<file path="src/rtl/eth_pcs_rx_gearbox.sv">
// eth_pcs_rx_gearbox: 10GBASE-R receive 32-to-66 gearbox.
// Packs 32-bit PMA words into 66-bit blocks and emits each block as a sync
// header plus two 32-bit transfers. Bit slips realign block boundaries.
// Optional feature macro: ETH_PCS_RX_BLOCK_LOCK_EN (internal block-lock FSM
// drives slips and i_slip is ignored; otherwise o_block_lock is held at 1).
module eth_pcs_rx_gearbox #(
  parameter int W_DATA        = 32,
  parameter int W_SYNC        = 2,
  parameter int LOCK_GOOD_CNT = 64,
  parameter int LOCK_BAD_CNT  = 16
) (
  input  logic              i_clk,
  input  logic              i_reset,
  input  logic [W_DATA-1:0] i_pma_data,
  input  logic              i_slip,
  output logic              o_valid,
  output logic [W_SYNC-1:0] o_sync_hdr,
  output logic [W_DATA-1:0] o_data,
  output logic              o_trans_cnt,
  output logic              o_block_lock
);

  localparam int BUF_W = 3 * W_DATA;
  localparam int CNT_W = $clog2(BUF_W + 1);

  logic [BUF_W-1:0]  buf_q, buf_d, buf_app, buf_slp, fill_mask;
  logic [CNT_W-1:0]  cnt_q, cnt_d, avail, need;
  logic              ph_q;
  logic              valid_q, tc_q, lock_q;
  logic [W_SYNC-1:0] hdr_q, hdr_d;
  logic [W_DATA-1:0] data_q, data_d;
  logic              slip_act;
  logic              emit;

  // Append the new word, apply an optional one-bit slip, and extract a transfer
  always_comb begin
    fill_mask = ~({BUF_W{1'b1}} << cnt_q);
    buf_app   = (buf_q & fill_mask) | ({{(BUF_W-W_DATA){1'b0}}, i_pma_data} << cnt_q);
    avail     = cnt_q + CNT_W'(W_DATA);
    buf_slp   = buf_app;
    if (slip_act) begin
      buf_slp = buf_app >> 1;
      avail   = avail - CNT_W'(1);
    end
    need   = ph_q ? CNT_W'(W_DATA) : CNT_W'(W_DATA + W_SYNC);
    emit   = (avail >= need);
    hdr_d  = buf_slp[W_SYNC-1:0];
    data_d = ph_q ? buf_slp[W_DATA-1:0] : buf_slp[W_SYNC +: W_DATA];
    buf_d  = buf_slp;
    cnt_d  = avail;
    if (emit) begin
      buf_d = buf_slp >> need;
      cnt_d = avail - need;
    end
  end

  // Bit buffer, fill count, block phase and registered transfer outputs
  always_ff @(posedge i_clk) begin
    if (!i_reset) begin
      buf_q   <= '0;
      cnt_q   <= '0;
      ph_q    <= 1'b0;
      valid_q <= 1'b0;
      tc_q    <= 1'b0;
      hdr_q   <= '0;
      data_q  <= '0;
    end else begin
      buf_q   <= buf_d;
      cnt_q   <= cnt_d;
      valid_q <= emit;
      if (emit) begin
        data_q <= data_d;
        tc_q   <= ph_q;
        ph_q   <= ~ph_q;
        if (!ph_q) hdr_q <= hdr_d;
      end
    end
  end

`ifdef ETH_PCS_RX_BLOCK_LOCK_EN
  localparam int GOOD_W  = $clog2(LOCK_GOOD_CNT + 1);
  localparam int BAD_W   = $clog2(LOCK_BAD_CNT + 1);
  localparam int WIN_LEN = 64;
  localparam int WIN_W   = $clog2(WIN_LEN);

  typedef enum logic {ST_UNLOCKED, ST_LOCKED} lock_state_t;

  lock_state_t      state_q;
  logic [GOOD_W-1:0] good_q;
  logic [BAD_W-1:0]  bad_q;
  logic [WIN_W-1:0]  win_q;
  logic              slip_q;
  logic              hdr_chk, hdr_ok;
  logic              unused_slip;

  assign unused_slip = i_slip;
  assign slip_act    = slip_q;
  assign hdr_chk     = emit && !ph_q;
  assign hdr_ok      = (hdr_d == W_SYNC'(1)) || (hdr_d == W_SYNC'(2));

  // Block-lock FSM: hunt by slipping on bad headers, drop lock on too many bad per window
  always_ff @(posedge i_clk) begin
    if (!i_reset) begin
      state_q <= ST_UNLOCKED;
      good_q  <= '0;
      bad_q   <= '0;
      win_q   <= '0;
      slip_q  <= 1'b0;
      lock_q  <= 1'b0;
    end else begin
      slip_q <= 1'b0;
      if (hdr_chk) begin
        case (state_q)
          ST_UNLOCKED: begin
            if (hdr_ok) begin
              if (good_q == GOOD_W'(LOCK_GOOD_CNT - 1)) begin
                state_q <= ST_LOCKED;
                lock_q  <= 1'b1;
                good_q  <= '0;
                bad_q   <= '0;
                win_q   <= '0;
              end else begin
                good_q <= good_q + GOOD_W'(1);
              end
            end else begin
              slip_q <= 1'b1;
              good_q <= '0;
            end
          end
          ST_LOCKED: begin
            if (!hdr_ok && (bad_q == BAD_W'(LOCK_BAD_CNT - 1))) begin
              state_q <= ST_UNLOCKED;
              lock_q  <= 1'b0;
              slip_q  <= 1'b1;
              good_q  <= '0;
              bad_q   <= '0;
              win_q   <= '0;
            end else if (win_q == WIN_W'(WIN_LEN - 1)) begin
              bad_q <= '0;
              win_q <= '0;
            end else begin
              win_q <= win_q + WIN_W'(1);
              if (!hdr_ok) bad_q <= bad_q + BAD_W'(1);
            end
          end
          default: state_q <= ST_UNLOCKED;
        endcase
      end
    end
  end
`else
  assign slip_act = i_slip;

  // Without the lock FSM the block is always reported as locked once out of reset
  always_ff @(posedge i_clk) begin
    if (!i_reset) lock_q <= 1'b0;
    else          lock_q <= 1'b1;
  end
`endif

  assign o_valid      = valid_q;
  assign o_sync_hdr   = hdr_q;
  assign o_data       = data_q;
  assign o_trans_cnt  = tc_q;
  assign o_block_lock = lock_q;

endmodule
</file>
<file path="config.mk">
export PLATFORM = asap7
export DESIGN_NAME = eth_pcs_rx_gearbox
export DESIGN_NICKNAME = d
export VERILOG_FILES = /design/src/rtl/eth_pcs_rx_gearbox.sv
export SDC_FILE = /design/constraint.sdc
export NUM_CORES = 1
export LEC_CHECK = 0
export ABC_AREA = 0
export BUFFER_PORTS_ARGS = -buffer_cell BUFx2_ASAP7_75t_R
export CORE_ASPECT_RATIO = 1.2
export CORE_UTILIZATION = 50
export CORNER = WC
export CTS_CLUSTER_DIAMETER = 20
export CTS_CLUSTER_SIZE = 8
export DETAILED_ROUTE_END_ITERATION = 7
export PLACE_DENSITY = 0.69
export REMOVE_ABC_BUFFERS = 1
export SLEW_MARGIN = 20
export SYNTH_ARGS = -nofsm -noshare
export SYNTH_HDL_FRONTEND = slang
export SYNTH_SLANG_ARGS = --single-unit
</file>
<file path="constraint.sdc">
# times in ps, capacitances in fF
create_clock -name i_clk -period 680 [get_ports i_clk]
set_input_delay 102 -clock i_clk [delete_from_list [all_inputs] [get_ports i_clk]]
set_output_delay 102 -clock i_clk [all_outputs]
set_load 2 [all_outputs]
</file>
### Word level (Yosys, flattened, before mapping)

Cells that the tools add are included.

* flip-flop bits (word level): 141
* input port bits: 35
* output and inout port bits: 37
* word-level logic and storage cells: 27

* add/sub/neg operators: 3
* order comparisons: 1
* shifts and indexed selects: 3
* muxes and demuxes: 7
* bitwise logic cells: 4
* reductions and logical operators: 1

Operator list (count)
* $mux W96: 2
* $and A96 B96 Y96: 1
* $not A96 Y96: 1
* $or A96 B96 Y96: 1
* $shl A32 B7 Y96: 1
* $shl A96 B7 Y96 const A: 1
* $shr A96 B6 Y96: 1
* $mux W32: 1
* $mux W7: 2
* $add A7 B6 Y7 const B: 1
* $ge A7 B6 Y1: 1
* $sub A7 B1 Y7 const B: 1
* $sub A7 B6 Y7: 1
* $mux W2: 1
* $reduce_and A2 Y1: 1
* $mux W1: 1
* $not A1 Y1: 1

### Logic depth before layout (Yosys ltp)

Gate-level depths: netlist of the first run.

* depth after elaboration: 7
* gate-level depth with buffers: 12
* gate-level depth less buffers: 8

### Worst setup path after synthesis of the first run

Ideal clock, no wire load.

* path kind: reg2reg
* from: register cnt_q[1]
* to: register buf_q[58]
* arrival time: 569.4 ps
* required time: 653.1 ps
* path slack: 83.7 ps
* cell stages (with the launch flop): 11
* period minus slack after synthesis: 596.3 ps
* cell sequence: DFFHQNx1 > BUFx12f > BUFx2 > OA211x2 > OR3x1 > AO33x2 > OA211x2 > OR4x1 > NAND2x1 > OA211x2 > BUFx6f

* cells in the longest elaborated chain, start to end: 7
* elaborated cells on any way between the ends: 12

Ends and longest elaborated chain
* start, declared: line 27 `logic [CNT_W-1:0] cnt_q, cnt_d, avail, need;`
* start signal, assigned: line 69 `cnt_q <= cnt_d;`
* branches (longest 6 deep; another with $add A7 B6 Y7)
* $mux W96 *: line 51 `if (emit) begin`
* end signal, assigned: line 68 `buf_q <= buf_d;`
* end, declared: line 26 `logic [BUF_W-1:0] buf_q, buf_d, buf_app, buf_slp, fill_mask;`

Mark *: on every way between the ends.
A chain may end at the register's enable or synchronous reset.

### Final worst setup path of the first run

* from: register cnt_q[2]
* to: register buf_q[55]

Same word-level chain as after synthesis.

==> metrics.md, run 1 <==
| Metric | Value |
|---|---|
| CTS Buf Count | 17 |
| Die height | 24.3 um |
| DRC Markers | 0 |
| Finish-stage setup viols | 0 |
| # IOs | 72 |
| Cell Rows | 82 |
| RSZ-0062 raised after global routing | no |
| Pin count of the biggest net entering global routing | a little under 50 |
| Hold Buf Count CTS | 0 |
| Fmax | about 1.5 GHz |
| Peak VDD IR | approximately 3.4 mV |
| CTS tree | built |
| Clk pin slew, worst setup/hold paths | between 20 and 25 ps |
| FF+latch area | 41.3 um^2 |
| Fillers | 2272 |
| Synth top area share | 0.198 |
| CTS sink count | 141 |
| Share of cells above drive strength 1 | 0.435 |
| Vias in the first global route | between 15000 and 20000 |
| Sw frac | 0.473 |
| Yosys Warn Count | 1 |
| Post-synthesis sequential area ratio | 0.198 |
| Hold WC Path Type | in2reg |
| Gpl congestion | 0.705 |
| Final Hold Fails | 0 |
| Gr busiest metal | M2 |
| Xor-xnor portion of the synthesized cell area | 0.00231 |
| Worst Tran Pin Value | 230 ps |
| Syn Inst Count | 1779 |
| First-pass GRT wire length | 10.5 mm |
| Starting density of the core | 0.505 |
| Post-Syn Area per Cell | 0.117 um^2 |
| Slew HR | 0.282 |
| Antenna cells | 0 |
| Port Buf Inserts | a little over 70 |
| Simple-Gate Fraction of Synth Area | 0.255 |
| Area occupied by multi-input gates | 148 um^2 |
| Cell taking the most area after synthesis | DFFHQNx1 |
| Later-pin clock latency in the skew report | 117 ps |
| Nets | 1828 |
| Routed WL | 7.53 mm |
| Clock Path Buffers | 2 |
| Part of the power in the clock network | 0.131 |
| Kind of critical path | reg2reg |
| Startpoint Class | register |
| Die width | 20.6 um |
| Synthesized flop and latch total | about 140 |
| Netlist cell types | 42 |
| GR Overflow Total | 0 |
| Antenna viol nets, final | 0 |
| Max_cap viols | 0 |
| Sequential Power Share | 0.176 |
| Compound-cell area share of the yosys netlist | 0.453 |
| M4 Routed Length | about 1.2 mm |
| Vias/cell | about 10 |
| Largest family of logic cells by synthesized area | compound AO/OA/AOI/OAI gates |
| Die area | 502 um^2 |
| M2 wire length | 2.23 mm |
| Clock Skews | 10.1 ps |
| M3 WL | 3.58 mm |
| Hold WS | 80.7 ps |
| Comb power frac | 0.693 |
| M4 usage | 0.0608 |
| Worst Path Arrival | around 760 ps |
| Pre-Repair DR Iteration Count | 4 |
| Postcts setup bufs | 0 |
| Gr usage total | 0.174 |
| Max FO, Critical Path | 16 |
| Cell Int Power | 0.00103 W |
| Routed length per instance | around 3.8 um |
| Iter 0 DRT Violations | approximately 700 |
| H-tree levels | 4 |
| P_leak | ~2600 nW |
| Synth Cell Area | 208 um^2 |
| DR vias | between 20000 and 25000 |
| DPL Wire Length | 5.83 mm |
| PD cells | 8820 nW/um^2 |
| Synthesized-area fraction occupied by adder cells | 0.000631 |
| Max Slew Vio Count | 0 |
| Tmin final | between 600 and 700 ps |
| Resized cells post-CTS | 0 |
| Final period util | 0.989 |
| Critical path endpoint category | register |
| Sw Pwr | 0.000923 W |
| Core Region | just over 400 um^2 |
| CP Data Required Time | 769 ps |
| Status | finished clean |
| Synth top area cells | DFFHQNx1 (20%), OA211x2 (8.9%), AO21x1 (7.1%) |
| Area Overhead vs Synth | 6.49% |
| M3 Resource Use GR | 0.357 |
| Root Driver | BUFx8 |
| Setup tns final | 0 ps |
| M2 Track Usage GR | 0.358 |
[worst max-delay path, cell delays in order (launching register included)]
cell	delay, ps
DFFHQNx2	152
INVx2	59
NAND2x1	60
OR3x1	83
AND2x2	53
OA222x2	53
OA211x2	71
AOI22x1	44
AO221x1	60
[final cells by class]
| type | instances | area share |
|---|---|---|
| tap | 164 | 0.0216 |
| sequential | 141 | 0.186 |
| inverter | 92 | 0.0186 |
| clock inverter | 11 | 0.00909 |
| timing repair buffer | 186 | 0.0694 |
| multi-input combinational | 1355 | 0.668 |
| clock buffer | 21 | 0.0269 |
[layer usage]
layer,share of wire,vias up
M7,0.0029,-
M6,0.0025,10
M5,0.061,16
M4,0.16,314
M3,0.48,2287
M2,0.30,10800
M1,-,6762
[power groups by stage]
stage | clock (W) | sequential, W | combinational (W)
after floorplan | 0 | 0.000383 | 0.000991
after global placement | 0 | 0.000348 | 0.00130
after detailed placement | 0 | 0.000348 | 0.00131
after CTS | 0.000255 | 0.000342 | 0.00132
after global routing | 0.000262 | 0.000345 | 0.00137
final | 0.000257 | 0.000343 | 0.00135
[kinds of logic after synthesis]
| family | Yosys count |
|---|---|
| compound gates | 765 |
| simple gates | 586 |
| buf+inv | 283 |
| flops | 141 |
| xor+xnor | 3 |
| fa+ha+maj | 1 |
[metrics by stage]
step | setup slack (ps) | area, um^2 | cells | total power [W] | utilization
after floorplan | -1020 | 193 | 1588 | 0.00137 | -
after global placement | 30.0 | 213 | 1938 | 0.00165 | 0.519
after detailed placement | 29.3 | 213 | 1938 | 0.00166 | 0.519
after CTS | 23.9 | 221 | 1970 | 0.00191 | 0.538
after global routing | 9.30 | 221 | 1970 | 0.00198 | 0.538
final | 7.32 | 221 | 1970 | 0.00195 | 0.538
[cells in the final DEF (no fill, tap or decap), types with 7 or more instances in the layout]
cell      count
AO21x1      169
OA211x2     158
BUFx2       143
OR3x1       135
DFFHQNx1    133
OA21x2      128
AND2x2      101
NAND2x1      89
INVx1        87
NOR2x1       74
AND3x1       73
OR2x2        58
AO221x1      45
AOI21x1      33
AO32x1       32
AOI22x1      29
OA31x2       22
OAI21x1      20
OR4x1        20
BUFx3        19
AO22x1       18
OA33x2       17
BUFx6f       17
BUFx16f      16
AND4x1       15
AOI211x1     15
AO31x2       14
OA22x2       12
AOI221x1     11
NOR3x1       10
AO33x2       10
AO222x2       8
AO211x2       7
OA221x2       7
[path summary, 6_finish.rpt]
kind / slack [ps] / startpoint / end / cells after the start
setup reg to reg: 7 / cnt_q[2] / buf_q[55] / 8
hold / removal: 81 / i_reset / buf_q[14] / 3
hold reg to reg: 87 / o_data[2] / o_data[2] / 1
setup / recovery: 7 / cnt_q[2] / buf_q[55] / 8
[registers in the layout, indices dropped and copies added (netlist names)]
signal / count
buf_q: 96
cnt_q: 7
o_block_lock: 1
o_data: 32
o_sync_hdr: 2
o_trans_cnt: 1
o_valid: 1
ph_q: 1
[cell usage after synthesis]
master / instances
OA22x2: 12
OA31x2: 22
AOI211x1: 15
BUFx6f: 2
AND5x1: 5
OR3x1: 135
NOR2x2: 1
AO33x2: 10
OAI21x1: 20
NAND2x1: 89
MAJx2: 1
AND2x2: 101
AOI21x1: 33
OR2x2: 58
NOR2x1: 74
AO32x1: 33
AND4x1: 15
AO211x2: 7
AOI22x1: 29
OAI22x1: 3
OA21x2: 128
BUFx2: 170
OR4x1: 20
AO31x2: 14
AO221x1: 45
AOI221x1: 11
NAND3x1: 4
AND3x1: 73
OA221x2: 7
XNOR2x2: 3
INVx1: 92
OA33x2: 17
AO21x1: 169
AO222x2: 8
BUFx3: 16
OR5x1: 1
DFFHQNx1: 141
AO22x1: 18
OA211x2: 158
BUFx12f: 3
OA222x2: 6
NOR3x1: 10
No activity file was read; power rests on OpenSTA's default activity.
==> run 2: changes to the inputs <==
--- a/config.mk
+++ b/config.mk
@@ -15,3 +15,3 @@
 export DETAILED_ROUTE_END_ITERATION = 7
-export PLACE_DENSITY = 0.69
+export PLACE_DENSITY_LB_ADDON = 0.2
 export REMOVE_ABC_BUFFERS = 1
==> constraint.sdc (replaced) <==
# times in ps, capacitances in fF
create_clock -name i_clk -period 680 [get_ports i_clk]
set_input_delay 136 -clock i_clk [delete_from_list [all_inputs] [get_ports i_clk]]
set_output_delay 136 -clock i_clk [all_outputs]
set_load 2 [all_outputs]
==> metrics.md, run 2 (synthesized netlist as in run 1, its figures left out) <==
| Metric | Value |
|---|---|
| Status | finished clean |
| Dpl ws | around 17 ps |
| PD cells | 8910 nW/um^2 |
| Gr usage total | 0.178 |
| Post-route cell area | 224 um^2 |
| CTS sink count | 141 |
| CP max stage cell | DFFHQNx3 |
| FF+latch area | approximately 41 um^2 |
| Die area | ~500 um^2 |
| Fmax | 1.48 GHz |
| Max FO, Critical Path | 37 |
| Cell mode on critical path | OR3x1 |
| Starting density of the core | 0.505 |
| Routed WL | roughly 7.7 mm |
| Comb power frac | 0.689 |
| Sequential Power Share | 0.172 |
| Hold WC Path Type | reg2reg |
| Most frequent cells in the layout | AO21x1 (169), OA211x2 (158), BUFx2 (153) |
| Nets | 1838 |
| Clock Skews | ~15 ps |
| Pre-Repair DR Iteration Count | 5 |
| Area occupied by multi-input gates | 148 um^2 |
| Worst Path Arrival | ~770 ps |
| Iter 0 DRT Violations | 749 |
| Setup tns final | 0 ps |
| Die height | 24.3 um |
| RSZ-0062 raised after global routing | yes |
| Commonest non-fill, non-tap cell in the layout | AO21x1 |
| Startpoint Class | register |
| Setup ws final | 3.55 ps |
| Part of the power in the clock network | 0.138 |
| Clk pin slew, worst setup/hold paths | 22 ps |
| Area Overhead vs Synth | 7.52% |
| Antenna cells | 0 |
| Clock Path Buffers | 2 |
| Die width | roughly 21 um |
| DPL Wire Length | between 5 and 6 mm |
| Vias/cell | a little over 10 |
| GR Overflow Total | 0 |
| Finish-stage setup viols | 0 |
| First-pass GRT wire length | 10.7 mm |
| Cell Rows | 82 |
| Core Region | 411 um^2 |
| Final Hold Fails | 0 |
| Slowest stage delay, CP | 99 ps |
| Kind of critical path | reg2reg |
| CP Data Required Time | 773 ps |
| Placed cells | 1948 |
| Max_cap viols | 0 |
| Share of cells above drive strength 1 | 0.438 |
| Later-pin clock latency in the skew report | around 120 ps |
| Critical path endpoint category | register |
| H-tree levels | 4 |
| Slew HR | 0.254 |
| CTS tree | built |
| Cell Int Power | 0.00105 W |
| Max reg flops | 96 |
| Max Slew Vio Count | 0 |
| Port Buf Inserts | 71 |
| Pin count of the biggest net entering global routing | 40 |
| CP Cell Sequence | BUFx5 > NAND2x1 > OA211x2 > OR3x1 > AO33x2 > OR3x1 > AO32x1 > AO222x2 > NOR2x2 |
| Antenna viol nets, final | 0 |
| Peak VDD IR | between 3 and 4 mV |
| Root Driver | BUFx8 |
| Finished Layout Cells | 1980 |
| DRC Markers | 0 |
| Sw Pwr | 0.000935 W |
| CTS Buf Count | 17 |
| Worst Tran Pin Value | 239 ps |
| Gpl congestion | between 0.7 and 0.8 |
| Routed length per instance | 3.88 um |
| Post-DP Area | 215 um^2 |
| Vias in the first global route | 16700 |
| DR vias | roughly 20000 |
| Sw frac | 0.470 |
| Most flop-heavy register | buf_q |
| Fillers | 2232 |
| # IOs | 72 |
| P_leak | 2610 nW |
| Final period util | 0.995 |
| Tmin final | 676 ps |
## run 2: metal layers
layer,GRT usage,routed length [um]
M6,0.000617,4
M2,0.379,2280
M5,0.0680,456
M3,0.360,3640
M4,0.0591,1300
M7,0.00202,9
## run 2: critical path: cells and delay by family, from the launching register on
kind / cells / cell delay (ps)
and+or+nand+nor: 4 / 171
buffers and inverters: 1 / 72
DFF: 1 / 99
AOI/OAI and AO/OA: 4 / 296
## run 2: what timing repair did
action	CTS	global route
hold buffers	0	0
resized for setup	0	4
endpoints found under the setup margin	0	9
setup buffers	0	0
## run 2: worst paths after layout
| path | from | end | slack, ps | cells past startpoint |
|---|---|---|---|---|
| hold / removal | o_data[2] | o_data[2] | 89 | 1 |
| setup reg to reg | cnt_q[1] | buf_q[32] | 4 | 9 |
| setup / recovery | cnt_q[1] | buf_q[32] | 4 | 9 |
| hold reg to reg | o_data[2] | o_data[2] | 89 | 1 |
## run 2: area by class of cell
cell class | count | share of cell area
multi-input cells | 1355 | 0.662
flip-flops and latches | 141 | 0.185
repair buffers | 196 | 0.0742
clock buffers | 20 | 0.0286
well taps | 164 | 0.0214
inverters | 92 | 0.0185
clock inverters | 12 | 0.0104
## run 2: stage by stage
stage | util | hold WS (ps) | power (W)
after floorplan | - | 82.5 | 0.00137
after global placement | 0.522 | 88.7 | 0.00167
after detailed placement | 0.522 | 87.9 | 0.00168
after CTS | 0.543 | 89.7 | 0.00195
after global routing | 0.543 | 92.7 | 0.00202
final | 0.543 | 89.4 | 0.00199
## run 2: power by group through the flow
stage | Sequential, W | Combinational [W] | Clock (W)
2_1_floorplan | 0.000383 | 0.000991 | 0
4_1_cts | 0.000342 | 0.00133 | 0.000275
3_3_place_gp | 0.000348 | 0.00132 | 0
3_5_place_dp | 0.000348 | 0.00133 | 0
6_report | 0.000343 | 0.00137 | 0.000276
5_1_grt | 0.000344 | 0.00140 | 0.000282
==> run 3: changes to the inputs <==
Settings changed: CORE_UTILIZATION 50 to 63, PLACE_DENSITY set to 0.83, PLACE_DENSITY_LB_ADDON 0.2 to unset.
==> metrics.md, run 3 (synthesized netlist as in run 1, its figures left out) <==
| Metric | Value |
|---|---|
| Status | finished clean |
| CP Cell Sequence | BUFx3 > NAND2x1 > OA211x2 > OR3x1 > AO33x2 > OR3x1 > AO32x1 > AO222x2 > NOR2x2 |
| Critical path endpoint category | register |
| Later-pin clock latency in the skew report | 132 ps |
| Most frequent cells in the layout | AO21x1 (169), OA211x2 (158), OR3x1 (135), BUFx2 (135), DFFHQNx1 (133) |
| Gpl congestion | around 0.70 |
| Worst Tran Pin Value | 184 ps |
| Finish-stage setup viols | 0 |
| Commonest non-fill, non-tap cell in the layout | AO21x1 |
| Root Driver | BUFx4 |
| DPL Wire Length | 5.49 mm |
| Cell mode on critical path | OR3x1 |
| Final Hold Fails | 0 |
| Most flop-heavy register | buf_q |
| Hold WS | 49.3 ps |
| CP max stage cell | DFFHQNx3 |
| Fmax | 1.48 GHz |
| Clk pin slew, worst setup/hold paths | ~25 ps |
| # IOs | 72 |
| Iter 0 DRT Violations | 764 |
| Slowest stage delay, CP | 104 ps |
| DRC Markers | 0 |
| Resized cells post-CTS | 0 |
| Worst r2r src | cnt_q[1] |
| Final design utilization | 0.673 |
| Hold Crit Start | i_reset |
| Final period util | 0.992 |
| Max_cap viols | 0 |
| Starting density of the core | 0.638 |
| CTS tree | built |
| PD cells | 8790 nW/um^2 |
| Hold Path Cell Cnt | 1 |
| P_leak | 2550 nW |
| Nets | around 1800 |
| Clock Path Buffers | 2 |
| Share of cells above drive strength 1 | 0.431 |
| CTS Buf Count | 17 |
| Area Overhead vs Synth | 5.48% |
| Max reg flops | between 90 and 100 |
| GR Overflow Total | 0 |
| R2R cell count | 9 |
| Cell Rows | 73 |
| Clock Skews | 8.20 ps |
| Die height | around 22 um |
| Fillers | between 1500 and 2000 |
| RSZ-0062 raised after global routing | no |
| Worst Path Arrival | 783 ps |
| Core Region | approximately 330 um^2 |
| Hold Buf Count CTS | 0 |
| Worst Hold End | o_block_lock |
| First-pass GRT wire length | 9.97 mm |
| Die area | 407 um^2 |
| CP bufs+invs | 1 |
| Crit-path leading delay family | compound AO/OA/AOI/OAI gates |
| Routed length per instance | between 3 and 4 um |
| CTS sink count | 141 |
| DR vias | 20100 |
| Gr usage total | 0.202 |
| CP Data Required Time | just under 800 ps |
| Pre-Repair DR Iteration Count | 5 |
| Startpoint Class | register |
| Die width | between 15 and 20 um |
| Antenna viol nets, final | 0 |
| Tmin final | a little under 700 ps |
| H-tree levels | 4 |
| Max Slew Vio Count | 0 |
| Hold WC Path Type | in2reg |
| Antenna cells | 0 |
| Postcts setup bufs | 0 |
| Port Buf Inserts | 71 |
| Slew HR | 0.426 |
| Routed WL | 7.06 mm |
| Vias in the first global route | 16800 |
| FF-to-FF End | buf_q[32] |
| Kind of critical path | reg2reg |
| Vias/cell | 10.3 |
| Max FO, Critical Path | 30 |
| Pin count of the biggest net entering global routing | just under 60 |
| Setup slack, reg-to-reg | roughly 5.7 ps |
| Peak VDD IR | 5.12 mV |
[run 3: changes by cell type in the layout (fill, tap and decap cells not counted), sizes merged]
cell and change:
CKINVDC -5, BUF -10, INV -2
[run 3: report_power, final]
| part | switching, W | total (W) | internal (W) |
|---|---|---|---|
| Combinational | 0.000782 | 0.00134 | 0.000561 |
| Sequential | 0.0000281 | 0.000339 | 0.000311 |
| Clock | 0.0000857 | 0.000244 | 0.000158 |
| Total | 0.000896 | 0.00193 | 0.00103 |
[run 3: metal layers]
| layer | vias to the layer above | GRT usage | wire, um |
|---|---|---|---|
| M2 | 10300 | 0.410 | 1820 |
| M1 | 6748 | - | - |
| M5 | 25 | 0.0900 | 517 |
| M4 | 445 | 0.0795 | 1370 |
| M3 | 2632 | 0.404 | 3310 |
| M7 | - | 0.00565 | 22 |
| M6 | 6 | 0.00139 | 23 |
[run 3: worst max path at each step]
| stage | slack, ps | cells after the start | from | to |
|---|---|---|---|---|
| 2_1_floorplan | -1020 | 7 | cnt_q[1] | buf_q[40] |
| 3_3_place_gp | 30 | 9 | cnt_q[2] | buf_q[32] |
| 3_5_place_dp | 19 | 9 | cnt_q[1] | buf_q[32] |
| 4_1_cts | 17 | 9 | cnt_q[1] | buf_q[32] |
| 5_1_grt | 1 | 9 | cnt_q[1] | buf_q[32] |
| 6_report | 6 | 9 | cnt_q[1] | buf_q[32] |
[run 3: final cells by class]
cell class,count,area (um^2),share of cell area
Timing Repair Buffer,179,15.0,0.0683
Multi-Input combinational cell,1355,148,0.674
Inverter,92,4.10,0.0187
Clock buffer,27,6.27,0.0286
Tap cell,146,4.26,0.0194
Clock inverter,5,0.525,0.00239
Sequential cell,141,41.3,0.188
[run 3: through the flow]
stage	instance area, um^2	setup TNS, ps	std cells	total power (W)	setup slack, ps
2_1_floorplan	193	-129893	1588	0.00137	-1020
3_3_place_gp	212	0	1910	0.00163	30.2
3_5_place_dp	212	0	1910	0.00164	18.9
4_1_cts	219	0	1942	0.00188	16.7
5_1_grt	219	0	1945	0.00195	1.33
6_report	219	0	1945	0.00193	5.71
